<file path="config.mk">
export PLATFORM = ihp-sg13g2
export DESIGN_NAME = plab4_net_router_output_terminal_ctrl_tp
export DESIGN_NICKNAME = d
export VERILOG_FILES = /design/src/rtl/plab4_net_router_output_terminal_ctrl_tp.sv
export SDC_FILE = /design/constraint.sdc
export NUM_CORES = 1
export LEC_CHECK = 0
export BUFFER_PORTS_ARGS = -buffer_cell sg13g2_buf_2
export CAP_MARGIN = 10
export CORE_AREA = 24 24 87 90
export DETAILED_ROUTE_END_ITERATION = 6
export DIE_AREA = 0 0 111 114
export PLACE_DENSITY_LB_ADDON = 0.15
export REMOVE_ABC_BUFFERS = 1
export SLEW_MARGIN = 25
export SYNTH_ARGS = -nofsm -noshare
export SYNTH_HDL_FRONTEND = slang
export SYNTH_SLANG_ARGS = --single-unit
</file>
<file path="constraint.sdc">
create_clock -name clk -period 1.1 [get_ports clk]
set_clock_uncertainty 0.15 [all_clocks]
set_input_delay 0.11 -clock clk [delete_from_list [all_inputs] [get_ports clk]]
set_output_delay 0.11 -clock clk [all_outputs]
set_load 0.03 [all_outputs]
</file>
<file path="src/rtl/plab4_net_router_output_terminal_ctrl_tp.sv">
// Terminal-port output control with time-slot domain isolation: round-robin
// grant among west/terminal/east, restricted to the domain owning the slot.
module plab4_net_router_output_terminal_ctrl_tp #(
  parameter int p_slot_len = 4,
  parameter int p_guard    = 1
) (
  input  logic       clk,
  input  logic       reset,
  input  logic [2:0] reqs,
  input  logic [2:0] req_domain,
  input  logic       out_rdy,
  output logic [2:0] grants,
  output logic       out_val,
  output logic [1:0] sel,
  output logic       domain0,
  output logic       domain1
);

  localparam int CW = (p_slot_len > 2) ? $clog2(p_slot_len) : 1;
  localparam logic [CW-1:0] SLOT_LAST = CW'(p_slot_len - 1);
  localparam int GUARD_START = p_slot_len - p_guard;

  logic [CW-1:0] slot_cnt_q, slot_cnt_d;
  logic          cur_dom_q, cur_dom_d;
  logic [2:0]    rr_ptr_q, rr_ptr_d;

  logic          guard_s;
  logic [2:0]    elig_s;
  logic [2:0]    grants_s;
  logic [1:0]    sel_s;
  logic [1:0]    start_s;

  // Slot timing runs free of traffic: counter wraps and hands the slot over.
  always_comb begin
    slot_cnt_d = slot_cnt_q;
    cur_dom_d  = cur_dom_q;
    if (slot_cnt_q == SLOT_LAST) begin
      slot_cnt_d = '0;
      cur_dom_d  = ~cur_dom_q;
    end else begin
      slot_cnt_d = slot_cnt_q + CW'(1);
    end
  end

  // Only same-domain requests outside the guard window may compete.
  always_comb begin
    guard_s = (int'(slot_cnt_q) >= GUARD_START);
    for (int i = 0; i < 3; i++) begin
      elig_s[i] = reqs[i] & (req_domain[i] == cur_dom_q) & out_rdy & ~guard_s;
    end
  end

  // Priority start position decoded from the one-hot pointer.
  always_comb begin
    case (rr_ptr_q)
      3'b001:  start_s = 2'd0;
      3'b010:  start_s = 2'd1;
      3'b100:  start_s = 2'd2;
      default: start_s = 2'd0;
    endcase
  end

  // Round-robin search starting at the pointer, wrapping 2 -> 0.
  always_comb begin
    logic found;
    int   idx;
    grants_s = 3'b000;
    sel_s    = 2'd0;
    found    = 1'b0;
    for (int k = 0; k < 3; k++) begin
      idx = (int'(start_s) + k) % 3;
      if (!found && elig_s[idx]) begin
        grants_s[idx] = 1'b1;
        sel_s         = 2'(idx);
        found         = 1'b1;
      end else begin
        found = found;
      end
    end
  end

  // Pointer moves just past the winner; holds when nobody is granted.
  always_comb begin
    if (|grants_s) begin
      rr_ptr_d = {grants_s[1:0], grants_s[2]};
    end else begin
      rr_ptr_d = rr_ptr_q;
    end
  end

  // State registers with synchronous reset.
  always_ff @(posedge clk) begin
    if (reset) begin
      slot_cnt_q <= '0;
      cur_dom_q  <= 1'b0;
      rr_ptr_q   <= 3'b001;
    end else begin
      slot_cnt_q <= slot_cnt_d;
      cur_dom_q  <= cur_dom_d;
      rr_ptr_q   <= rr_ptr_d;
    end
  end

  assign grants  = grants_s;
  assign out_val = |grants_s;
  assign sel     = sel_s;
  assign domain0 = ~cur_dom_q;
  assign domain1 = cur_dom_q;

endmodule

</file>
### Yosys cells after proc, flatten, opt, wreduce, memory -nomap -nowiden

Index checks and enable logic that the tools add are counted.

* register bits: 6
* input port bits: 9
* output and inout port bits: 8
* word-level logic and storage cells: 68

* add/subtract/negate cells: 3
* div/mod/pow operators: 3
* order comparisons: 7
* equality and inequality tests: 6
* multiplexer cells: 24
* bitwise logic cells: 13
* reduce and logical (&&, ||, !) cells: 9

Operators by type and width (count)
* 32-bit by 1-bit >= comparator with 1-bit output, second input constant: 3
* 32-bit by 4-bit less-than comparator with 1-bit output, second input constant: 3
* 32-bit by 3-bit modulo with 32-bit output, second input constant: 2
* 3-bit by 3-bit modulo with 32-bit output, second input constant: 1
* 1-bit two-way mux: 11
* 1-bit AND: 9
* 3-bit two-way mux: 3
* 1-bit binary-select mux with 2-bit select: 3
* 1-bit demux with 2-bit select: 3
* 2-bit two-way mux: 3
* 3-bit bitwise OR: 2
* 1-bit logical AND: 5
* 2-bit case mux with 2 select lines: 1
* 2-bit by 1-bit adder with 3-bit output, second input constant: 1
* 2-bit by 2-bit adder with 3-bit output, second input constant: 1
* 1-bit == test: 3
* 3-bit by 2-bit == test with 1-bit output, second input constant: 1
* 3-bit == test, second input constant: 1
* 3-bit OR reduction: 1
* 2-bit by 1-bit adder with 2-bit output, second input constant: 1
* 2-bit == test, second input constant: 1
* 2-bit >= comparator, second input constant: 1
* 1-bit zero test: 2
* 1-bit inverter: 2
* 2-bit OR reduction: 1

### Longest topological paths before layout

Gate-level depths: netlist (run 1).

* word-level depth: 15
* depth in mapped cells: 7
* depth with buffers taken out: 4

### Least setup slack after synthesis (run 1)

No wires, ideal clock.

* kind: reg-to-output
* start point: reg cur_dom_q, in the netlist domain1
* end point: out sel[0]
* arrival time: 1.313 ns
* required time: 0.840 ns
* path slack: -0.473 ns
* cell stages (with the launch flop): 7
* buffers on the path: 2
* cells stage by stage: dfrbpq_1 -> xor2_1 -> or3_1 -> buf_2 -> o21ai_1 -> a221oi_1 -> buf_1

* word-level cells in the longest chain between the ends: 14
* elaborated cells between the ends (all ways): 30
* those cells by class: eq/ne (3); mux (14); bitwise (9); reduce/logical (4)

RTL lines
* start, declared: line 24 `logic cur_dom_q, cur_dom_d;`
* start signal, assigned: line 99 `cur_dom_q <= cur_dom_d;`
* 1-bit == test: line 49 `elig_s[i] = reqs[i] & (req_domain[i] == cur_dom_q) & out_rdy & ~guard_s;`
* 1-bit AND (3 in series): line 49
* 1-bit binary-select mux with 2-bit select: line 72 `if (!found && elig_s[idx]) begin`
* 1-bit two-way mux (implied by the code) (2 in series): line 72
* 1-bit two-way mux: line 72
* 1-bit zero test: line 72
* 1-bit logical AND: line 72
* 1-bit two-way mux: line 72
* 1-bit zero test: line 72
* 1-bit logical AND: line 72
* 2-bit two-way mux *: line 72
* end, declared: line 14 `output logic [1:0] sel,`

Every way passes the cells marked *; elsewhere a longest branch is shown, timed or not. The select of a mux whose other input is x is not followed.

### Worst setup path in the final report (run 1)

Same ends and word-level chain as after synthesis.

==> flow_summary.yaml, run 1 <==
yosys:
  synth_area_sq_um: 875
  yosysWarnings: 1
  synth-seq-cells: 6
  yosysSeqAreaShare: 0.336
  syn_avg_cell_area_sq_um: 13.3
  yosysUniqueCellTypes: 23
  syn_inst: 66
timing:
  grt_setup_unrepaired: "true"
  slew_headroom: 0.931
  setup_viol: 7
  tightest_slew_ns: 0.173
  fin_crit_ns: 1.33
  fmax_mhz: 753
  hold_viol: 0
  finalCritPeriodShare: 1.21
  hold_ws_ns: 0.0840
  slew_viol_final: 0
  drv_fanout: 0
  worst_slack_ns: -0.228
  tns_ns: -1.30
global_routing:
  grt_pass1_vias: 572
  grt_first_pass_wirelength_um: 3510
  track_usage: 0.0262
  grt_overflow_total: 0
  antenna_found_initial: 0
  grt_max_degree: 9
routing:
  antenna_left: 0
  post-route-drc-count: 0
  dr.pass1.iters: 4
  vias: 554
  viasPerCell: 4.99
  drt_iter0_markers: 3
  drt_wl_total_um: 2180
  wl_per_cell_um: 19.6
clocking:
  path_clk_slew_ns: 0.04
  cts_tree: "built"
  clkSinkCount: 6
  cts-hold-fix-buffers: 0
  numCtsBuffers: 3
  cts_buffer_depth: 2
  cts_htree_levels: 1
  root_buffer: "buf_2"
  clk_latency_ns: 0.15
cells_and_area:
  n_antenna_cell: 0
  final_nets: 122
  fillers: 278
  final_area_sq_um: 1300
  syn2layout_area_growth_pct: 48.8
  drive_above_1_share: 0.288
floorplanning:
  rows: 16
  initial_utilization: 0.230
  die_h_um: 114
  coreArea_sq_um: 3800
  ioPinCount: 17
  taps: 0
  dieArea_sq_um: 12700
  die_w_um: 111
worst_setup_path:
  required_ns: 0.84
  r2r-start: "domain1"
  rr_worst_depth: 6
  cp_max_fo: 6
  crit_path_end_kind: "primary output"
  startpoint: "domain1"
  ff2ff_setup_slack_ns: -0.08
  r2r-end: "rr_ptr_q[0]"
  crit_type: "flip-flop to primary output"
  arrival_ns: 1.07
  crit_path_start_kind: "flip-flop"
  crit_path_end: "sel[0]"
status:
  status: "finished, violations left"
  violations: "negative setup slack"
place:
  dp.final_hpwl_um: 1780
  io_buffers: 16
  gp_congestion: 0.506
  dpl_cell_area_sq_um: 1160
  place_ws_ns: -0.135
power:
  p_leak_nw: 158
  peakVddDrop_mv: 2.73
  power.density_nw_per_um2: 470
min_path:
  hp-class: "input pin to flip-flop"
flow_run:
  drv_cap: 0
-- per-layer routing --
layer | up-vias | global-route usage | routed length, um
Metal1 | 314 | - | -
Metal2 | 240 | 0.0756 | 1330
Metal5 | - | 0 | 0
Metal3 | 0 | 0.0350 | 847
Metal4 | 0 | 0 | 0
-- flip-flops by register name, indices dropped and copies added (netlist names) --
register and cells:
slot_cnt_q 2, rr_ptr_q 3, domain1 1
-- power by group --
part	total [W]	internal, W	switching [W]
logic	0.000170	0.0000818	0.0000881
registers	0.000336	0.000321	0.0000156
clock network	0.000105	0.0000536	0.0000512
-- synthesized netlist by cell type, drive strengths merged --
cell type | instances | area, sq um
tiehi | 1 | 7.26
o21ai | 4 | 36.3
or3 | 2 | 25.4
nor3 | 3 | 27.2
nand3 | 1 | 9.07
nand4 | 2 | 21.8
a221oi | 3 | 43.5
nor2b | 2 | 18.1
xnor2 | 3 | 43.5
a22oi | 4 | 43.4
and2 | 3 | 27.2
nand2b | 3 | 27.2
nor4 | 2 | 21.8
dfrbpq | 6 | 294
buf | 7 | 68.9
a21oi | 2 | 18.1
nor2 | 7 | 50.8
or2 | 1 | 9.07
inv | 3 | 16.3
xor2 | 2 | 29.0
nand2 | 5 | 36.3
-- cell families after synthesis --
logic type / Yosys count / synth area share
simple gates: 31 / 0.313
compound gates: 13 / 0.162
buf+inv: 10 / 0.0975
flops: 6 / 0.336
xor+xnor: 5 / 0.0830
other cells: 1 / 0.00830
-- timing repair --
action	in CTS	in global routing
setup buffers	8	4
pin swaps	14	9
resized for setup	10	5
setup endpoints to repair	9	9
-- placed cells by master, fill, tap and decap left out, drive strengths merged --
cell type	n
and2	3
nor4	2
nor2	7
nand3	1
o21ai	4
nand2b	3
xnor2	3
nand2	5
or3	2
or2	1
tiehi	6
xor2	2
a221oi	3
a22oi	4
dfrbpq	6
nand4	2
buf	47
nor2b	2
a21oi	2
nor3	3
inv	3
-- per-stage QoR --
stage               total power (W)  utilization  cells
detailed placement         0.000492        0.304    102
CTS                        0.000613        0.338    111
floorplan                  0.000421            -     64
global placement           0.000491        0.304    102
global route               0.000650        0.342    111
finish                     0.000611        0.342    111
-- layout make-up --
class	count	area, sq um	area share
Multi-Input combinational cell	49	524	0.403
Timing Repair Buffer	44	394	0.303
Clock buffer	3	27.2	0.0209
Sequential cell	6	296	0.227
Tie cell	6	43.5	0.0335
Inverter	3	16.3	0.0126
-- worst min path at each step --
stage / startpoint / to / slack, ns / cells after the start
after detailed placement: slot_cnt_q[0] / slot_cnt_q[0] / 0.20 / 2
final: reset / rr_ptr_q[1] / 0.08 / 3
after global routing: reset / rr_ptr_q[1] / 0.11 / 3
after floorplan: reset / slot_cnt_q[0] / 0.01 / 1
after global placement: slot_cnt_q[0] / slot_cnt_q[0] / 0.20 / 2
after CTS: reset / rr_ptr_q[1] / 0.08 / 3
-- critical path, cell delays in order (launching register included) --
cell      delay (ns)
dfrbpq_2        0.22
xor2_1          0.14
or3_1           0.14
o21ai_1         0.10
a221oi_1        0.14
buf_2           0.17
(Power assumes the default switching activity.)
==> run 2, diff against run 1 <==
--- a/config.mk
+++ b/config.mk
@@ -5,6 +5,7 @@
 export SDC_FILE = /design/constraint.sdc
 export NUM_CORES = 1
 export LEC_CHECK = 0
+export ABC_AREA = 1
 export BUFFER_PORTS_ARGS = -buffer_cell sg13g2_buf_2
 export CAP_MARGIN = 10
 export CORE_AREA = 24 24 87 90
==> flow_summary.yaml, run 2 <==
yosys:
  synth_top_area_frac: 0.297
  yosysSeqAreaShare: 0.297
  synth_xor_area_frac: 0.0733
  synth-seq-cells: 6
  synthMostInstantiatedCell: "nand3_1"
  synth_largest_area_cell: "dfrbpq_1"
  synth_area_sq_um: 991
  yosysUniqueCellTypes: 21
  synth_area_leaders: "dfrbpq_1, nand3_1, nand2_1"
  synth_simple_gate_area_frac: 0.480
  syn_inst: 82
  syn_avg_cell_area_sq_um: 12.1
  dominantRegCellSynth: "dfrbpq_1"
  synth.top_cells.by_count: "nand3_1, nand2_1, inv_1"
  muxShareOfSynthArea: 0
  synth_comb_area_leader: "simple AND/OR/NAND/NOR gates"
  synth-compound-area-share: 0.0366
  yosysWarnings: 1
routing:
  post-route-drc-count: 0
  vias: 644
  antenna_left: 0
  wl_per_cell_um: 16.0
  drt_iter0_markers: 71
  viasPerCell: 4.63
  drt_wl_total_um: 2220
  dr.pass1.iters: 2
cells_and_area:
  final_common_cell: "buf_1"
  fillers: 254
  syn2layout_area_growth_pct: 62.5
  final_util: 0.423
  final_nets: 150
  drive_above_1_share: 0.345
  largest_register_ffs: 3
  regMostFlops: "rr_ptr_q"
  n_antenna_cell: 0
  final_cell_mix: "buf_1, buf_2, nand3_1"
power:
  power.density_nw_per_um2: 389
  comb_power_share: 0.314
  swShare: 0.244
  p_clk_frac: 0.165
  p_int_w: 0.000473
  p_leak_nw: 147
  power_w: 0.000627
  peakVddDrop_mv: 2.84
  p_sw_w: 0.000153
  seq_power_share: 0.520
timing:
  hold_ws_ns: 0.192
  fin_crit_ns: 1.57
  slew_headroom: 0.925
  finalCritPeriodShare: 1.42
  worst_slack_ns: -0.466
  hold_viol: 0
  drv_fanout: 0
  fmax_mhz: 639
  tightest_slew_ns: 0.188
  tns_ns: -3.95
  grt_setup_unrepaired: "true"
  slew_viol_final: 0
  setup_viol: 9
worst_setup_path:
  cp_max_fo: 6
  crit_cells: 9
  critPathSlowestCell: "dfrbpq_2"
  cpMostUsedCell: "nand3_1"
  path_cells: "xnor2_1 > nand3_1 > nand3_1 > buf_1 > nand3b_1 > nand2_1 > nor2_2 > nand2_2 > buf_8"
  ff2ff_setup_slack_ns: -0.45
  crit_type: "flip-flop to primary output"
  r2r-end: "rr_ptr_q[2]"
  startpoint: "domain1"
  critical_path_buf_inv_count: 2
  required_ns: 0.84
  arrival_ns: 1.31
  r2r-start: "domain1"
  crit_path_end_kind: "primary output"
  crit_path_start_kind: "flip-flop"
  crit_path_end: "out_val"
  critical-path-top-delay-family: "simple AND/OR/NAND/NOR gates"
  rr_worst_depth: 10
  critPathMaxStageDelay_ns: 0.23
clocking:
  cts_buffer_depth: 2
  numCtsBuffers: 3
  root_buffer: "buf_2"
  cts_tree: "built"
  clkSinkCount: 6
  clk_latency_ns: 0.14
  cts_htree_levels: 1
  path_clk_slew_ns: 0.04
global_routing:
  grt_first_pass_wirelength_um: 3610
  grt_max_degree: 7
  antenna_found_initial: 0
  track_usage: 0.0261
  grt_overflow_total: 0
  grt_pass1_vias: 630
floorplanning:
  coreArea_sq_um: 3800
  rows: 16
  dieArea_sq_um: 12700
  die_w_um: 111
  die_h_um: 114
  taps: 0
  ioPinCount: 17
  initial_utilization: 0.260
flow_run:
  drv_cap: 0
place:
  io_buffers: 16
  gp_congestion: 0.471
  place_ws_ns: -0.350
  dp.final_hpwl_um: 1700
min_path:
  hp-class: "flip-flop to flip-flop"
status:
  violations: "negative setup slack"
  status: "finished, violations left"
[run 2: cell count changes in the layout (fill, tap and decap cells not counted), sizes merged, moves of 4 or more]
| cell | previous run | this run |
|---|---|---|
| nand3 | 1 | 13 |
| nor2 | 7 | 12 |
| a22oi | 4 | 0 |
| inv | 3 | 12 |
| nand2 | 5 | 17 |
| buf | 47 | 54 |
[run 2: worst min-delay path: stages (launching register included)]
cell      delay, ns
dfrbpq_1       0.19
buf_1          0.08
nor2_1         0.04
[run 2: how the worst min path moves through the flow]
stage	slack (ns)	start	cells after the start	to
5_1_grt	0.21	slot_cnt_q[0]	2	slot_cnt_q[0]
4_1_cts	0.19	slot_cnt_q[0]	2	slot_cnt_q[0]
6_report	0.19	slot_cnt_q[0]	2	slot_cnt_q[0]
3_3_place_gp	0.09	reset	2	rr_ptr_q[2]
2_1_floorplan	0.01	reset	1	rr_ptr_q[1]
3_5_place_dp	0.1	reset	2	rr_ptr_q[2]
[run 2: timing repair]
action | in CTS | in global routing
setup endpoints to repair | 9 | 9
pin swaps | 16 | 11
setup buffers | 15 | 3
hold buffers | 1 | 0
resized for setup | 25 | 4
hold endpoints to repair | 2 | 0
[run 2: cell type report]
class | count | area, sq um | share of cell area
inverters | 12 | 72.6 | 0.0451
multi-input cells | 60 | 597 | 0.371
flip-flops and latches | 6 | 301 | 0.187
repair buffers | 52 | 568 | 0.353
tie cells | 6 | 43.5 | 0.0271
clock buffers | 3 | 27.2 | 0.0169
[run 2: power by group through the flow]
stage	Clock (W)	Combinational, W	Sequential (W)
floorplan	0	0.0000793	0.000327
global placement	0	0.000136	0.000326
detailed placement	0	0.000135	0.000326
CTS	0.000104	0.000191	0.000325
global route	0.000113	0.000216	0.000327
finish	0.000104	0.000197	0.000326
[run 2: per-layer routing]
metal / vias up / track usage / wire, um
Metal1: 370 / - / -
Metal2: 268 / 0.0787 / 1480
Metal4: 0 / 0 / 21
Metal5: - / 0 / 0
Metal3: 6 / 0.0324 / 718
[run 2: stage by stage]
step | cells | area [sq um]
floorplan | 84 | 989
global placement | 119 | 1270
detailed placement | 119 | 1270
CTS | 136 | 1580
global route | 139 | 1610
finish | 139 | 1610
[run 2: logic make-up after synthesis]
| logic type | after synthesis |
|---|---|
| other cells | 1 |
| simple gates | 51 |
| xor+xnor | 5 |
| buf+inv | 15 |
| compound gates | 4 |
| flops | 6 |
==> run 3, diff against run 2 <==
--- a/config.mk
+++ b/config.mk
@@ -7,11 +7,11 @@
 export LEC_CHECK = 0
 export ABC_AREA = 1
 export BUFFER_PORTS_ARGS = -buffer_cell sg13g2_buf_2
-export CAP_MARGIN = 10
 export CORE_AREA = 24 24 87 90
 export DETAILED_ROUTE_END_ITERATION = 6
 export DIE_AREA = 0 0 111 114
 export PLACE_DENSITY_LB_ADDON = 0.15
+export RECOVER_POWER = 100
 export REMOVE_ABC_BUFFERS = 1
 export SLEW_MARGIN = 25
 export SYNTH_ARGS = -nofsm -noshare
==> flow_summary.yaml, run 3 (synthesis results as in run 2) <==
status:
  status: "finished, violations left"
  violations: "negative setup slack"
floorplanning:
  rows: 16
  taps: 0
  initial_utilization: 0.260
  ioPinCount: 17
  dieArea_sq_um: 12700
  die_h_um: 114
  die_w_um: 111
  coreArea_sq_um: 3800
global_routing:
  grt_overflow_total: 0
  grt_first_pass_wirelength_um: 3610
  track_usage: 0.0261
  antenna_found_initial: 0
  grt_max_degree: 7
  grt_pass1_vias: 630
timing:
  hold_viol: 0
  drv_fanout: 0
  hold_ws_ns: 0.192
  setup_viol: 9
  slew_headroom: 0.925
  fin_crit_ns: 1.57
  tightest_slew_ns: 0.188
  finalCritPeriodShare: 1.42
  slew_viol_final: 0
  worst_slack_ns: -0.466
  fmax_mhz: 639
  grt_setup_unrepaired: "true"
routing:
  dr.pass1.iters: 2
  vias: 644
  viasPerCell: 4.63
  routed-wl-metal4_um: 21
  wl_metal3_um: 717
  post-route-drc-count: 0
  drt_wl_total_um: 2220
  wl_per_cell_um: 16.0
  antenna_left: 0
  drt_iter0_markers: 71
  wl_metal2_um: 1480
min_path:
  hp-start: "slot_cnt_q[0]"
  hp-class: "flip-flop to flip-flop"
cells_and_area:
  final_area_sq_um: 1610
  regMostFlops: "rr_ptr_q"
  largest_register_ffs: 3
  final_common_cell: "buf_1"
  n_antenna_cell: 0
  regArea_sq_um: 301
  final_nets: 150
  multiInputGateArea_sq_um: 597
  final_cell_mix: "buf_1, buf_2, nand3_1"
  final_util: 0.423
  syn2layout_area_growth_pct: 62.3
  drive_above_1_share: 0.338
  fillers: 254
worst_setup_path:
  crit_path_end_kind: "primary output"
  crit_path_start_kind: "flip-flop"
  cp_max_fo: 6
  startpoint: "domain1"
  arrival_ns: 1.31
  required_ns: 0.84
  r2r-start: "domain1"
  crit_type: "flip-flop to primary output"
place:
  io_buffers: 16
  dp.final_hpwl_um: 1700
  dpl_cell_area_sq_um: 1270
  place_ws_ns: -0.350
  gp_congestion: 0.471
power:
  peakVddDrop_mv: 2.85
  p_leak_nw: 147
  power.density_nw_per_um2: 389
flow_run:
  drv_cap: 0
clocking:
  clk_latency_ns: 0.14
  clkSinkCount: 6
  cts_buffer_depth: 2
  cts_htree_levels: 1
  root_buffer: "buf_2"
  cts_tree: "built"
  path_clk_slew_ns: 0.04
  numCtsBuffers: 3
## run 3: cell types whose count changed in the layout (fill, tap and decap cells not counted)
cell,change
buf_1,+1
buf_2,-1
## run 3: worst paths after layout
check / endpoint / slack [ns] / cells after the start
worst min register to register: slot_cnt_q[0] / 0.19 / 2
worst min-delay path: slot_cnt_q[0] / 0.19 / 2
worst max register to register: rr_ptr_q[2] / -0.45 / 10
worst max-delay path: out_val / -0.47 / 9
## run 3: stage by stage
step / std cells / total power, W / TNS (ns)
4_1_cts: 136 / 0.000621 / -3.73
6_report: 139 / 0.000626 / -3.95
5_1_grt: 139 / 0.000656 / -5.24
2_1_floorplan: 84 / 0.000406 / -3.02
3_5_place_dp: 119 / 0.000461 / -3.02
3_3_place_gp: 119 / 0.000462 / -3.01
## run 3: critical path: stages (launching register included)
cell	delay (ns)
dfrbpq_2	0.23
xnor2_1	0.16
nand3_1	0.13
nand3_1	0.13
buf_1	0.10
nand3b_1	0.07
nand2_1	0.08
nor2_2	0.10
nand2_2	0.08
buf_8	0.09
## run 3: power breakdown
| part | internal [W] | switching [W] | total (W) |
|---|---|---|---|
| Clock | 0.0000536 | 0.0000498 | 0.000104 |
| Combinational | 0.000104 | 0.0000927 | 0.000196 |
| Sequential | 0.000316 | 0.0000106 | 0.000326 |
## run 3: metal layers
metal,up-vias,GRT usage,share of wire
Metal1,370,-,-
Metal2,268,0.0787,0.67
Metal3,6,0.0324,0.32
Metal4,0,0,0.0095
Metal5,-,0,0
## run 3: what timing repair did
| action | 4_1_cts | 5_1_grt |
|---|---|---|
| pin swaps | 16 | 11 |
| hold buffers | 1 | 0 |
| setup endpoints to repair | 9 | 9 |
| resized for setup | 25 | 4 |
| setup buffers | 15 | 3 |
| endpoints found under the hold margin | 2 | 0 |
## run 3: area by class of cell
class                   count  area share
flip-flops and latches      6       0.187
clock buffers               3      0.0169
inverters                  12      0.0451
repair buffers             52       0.352
multi-input cells          60       0.371
tie cells                   6      0.0271
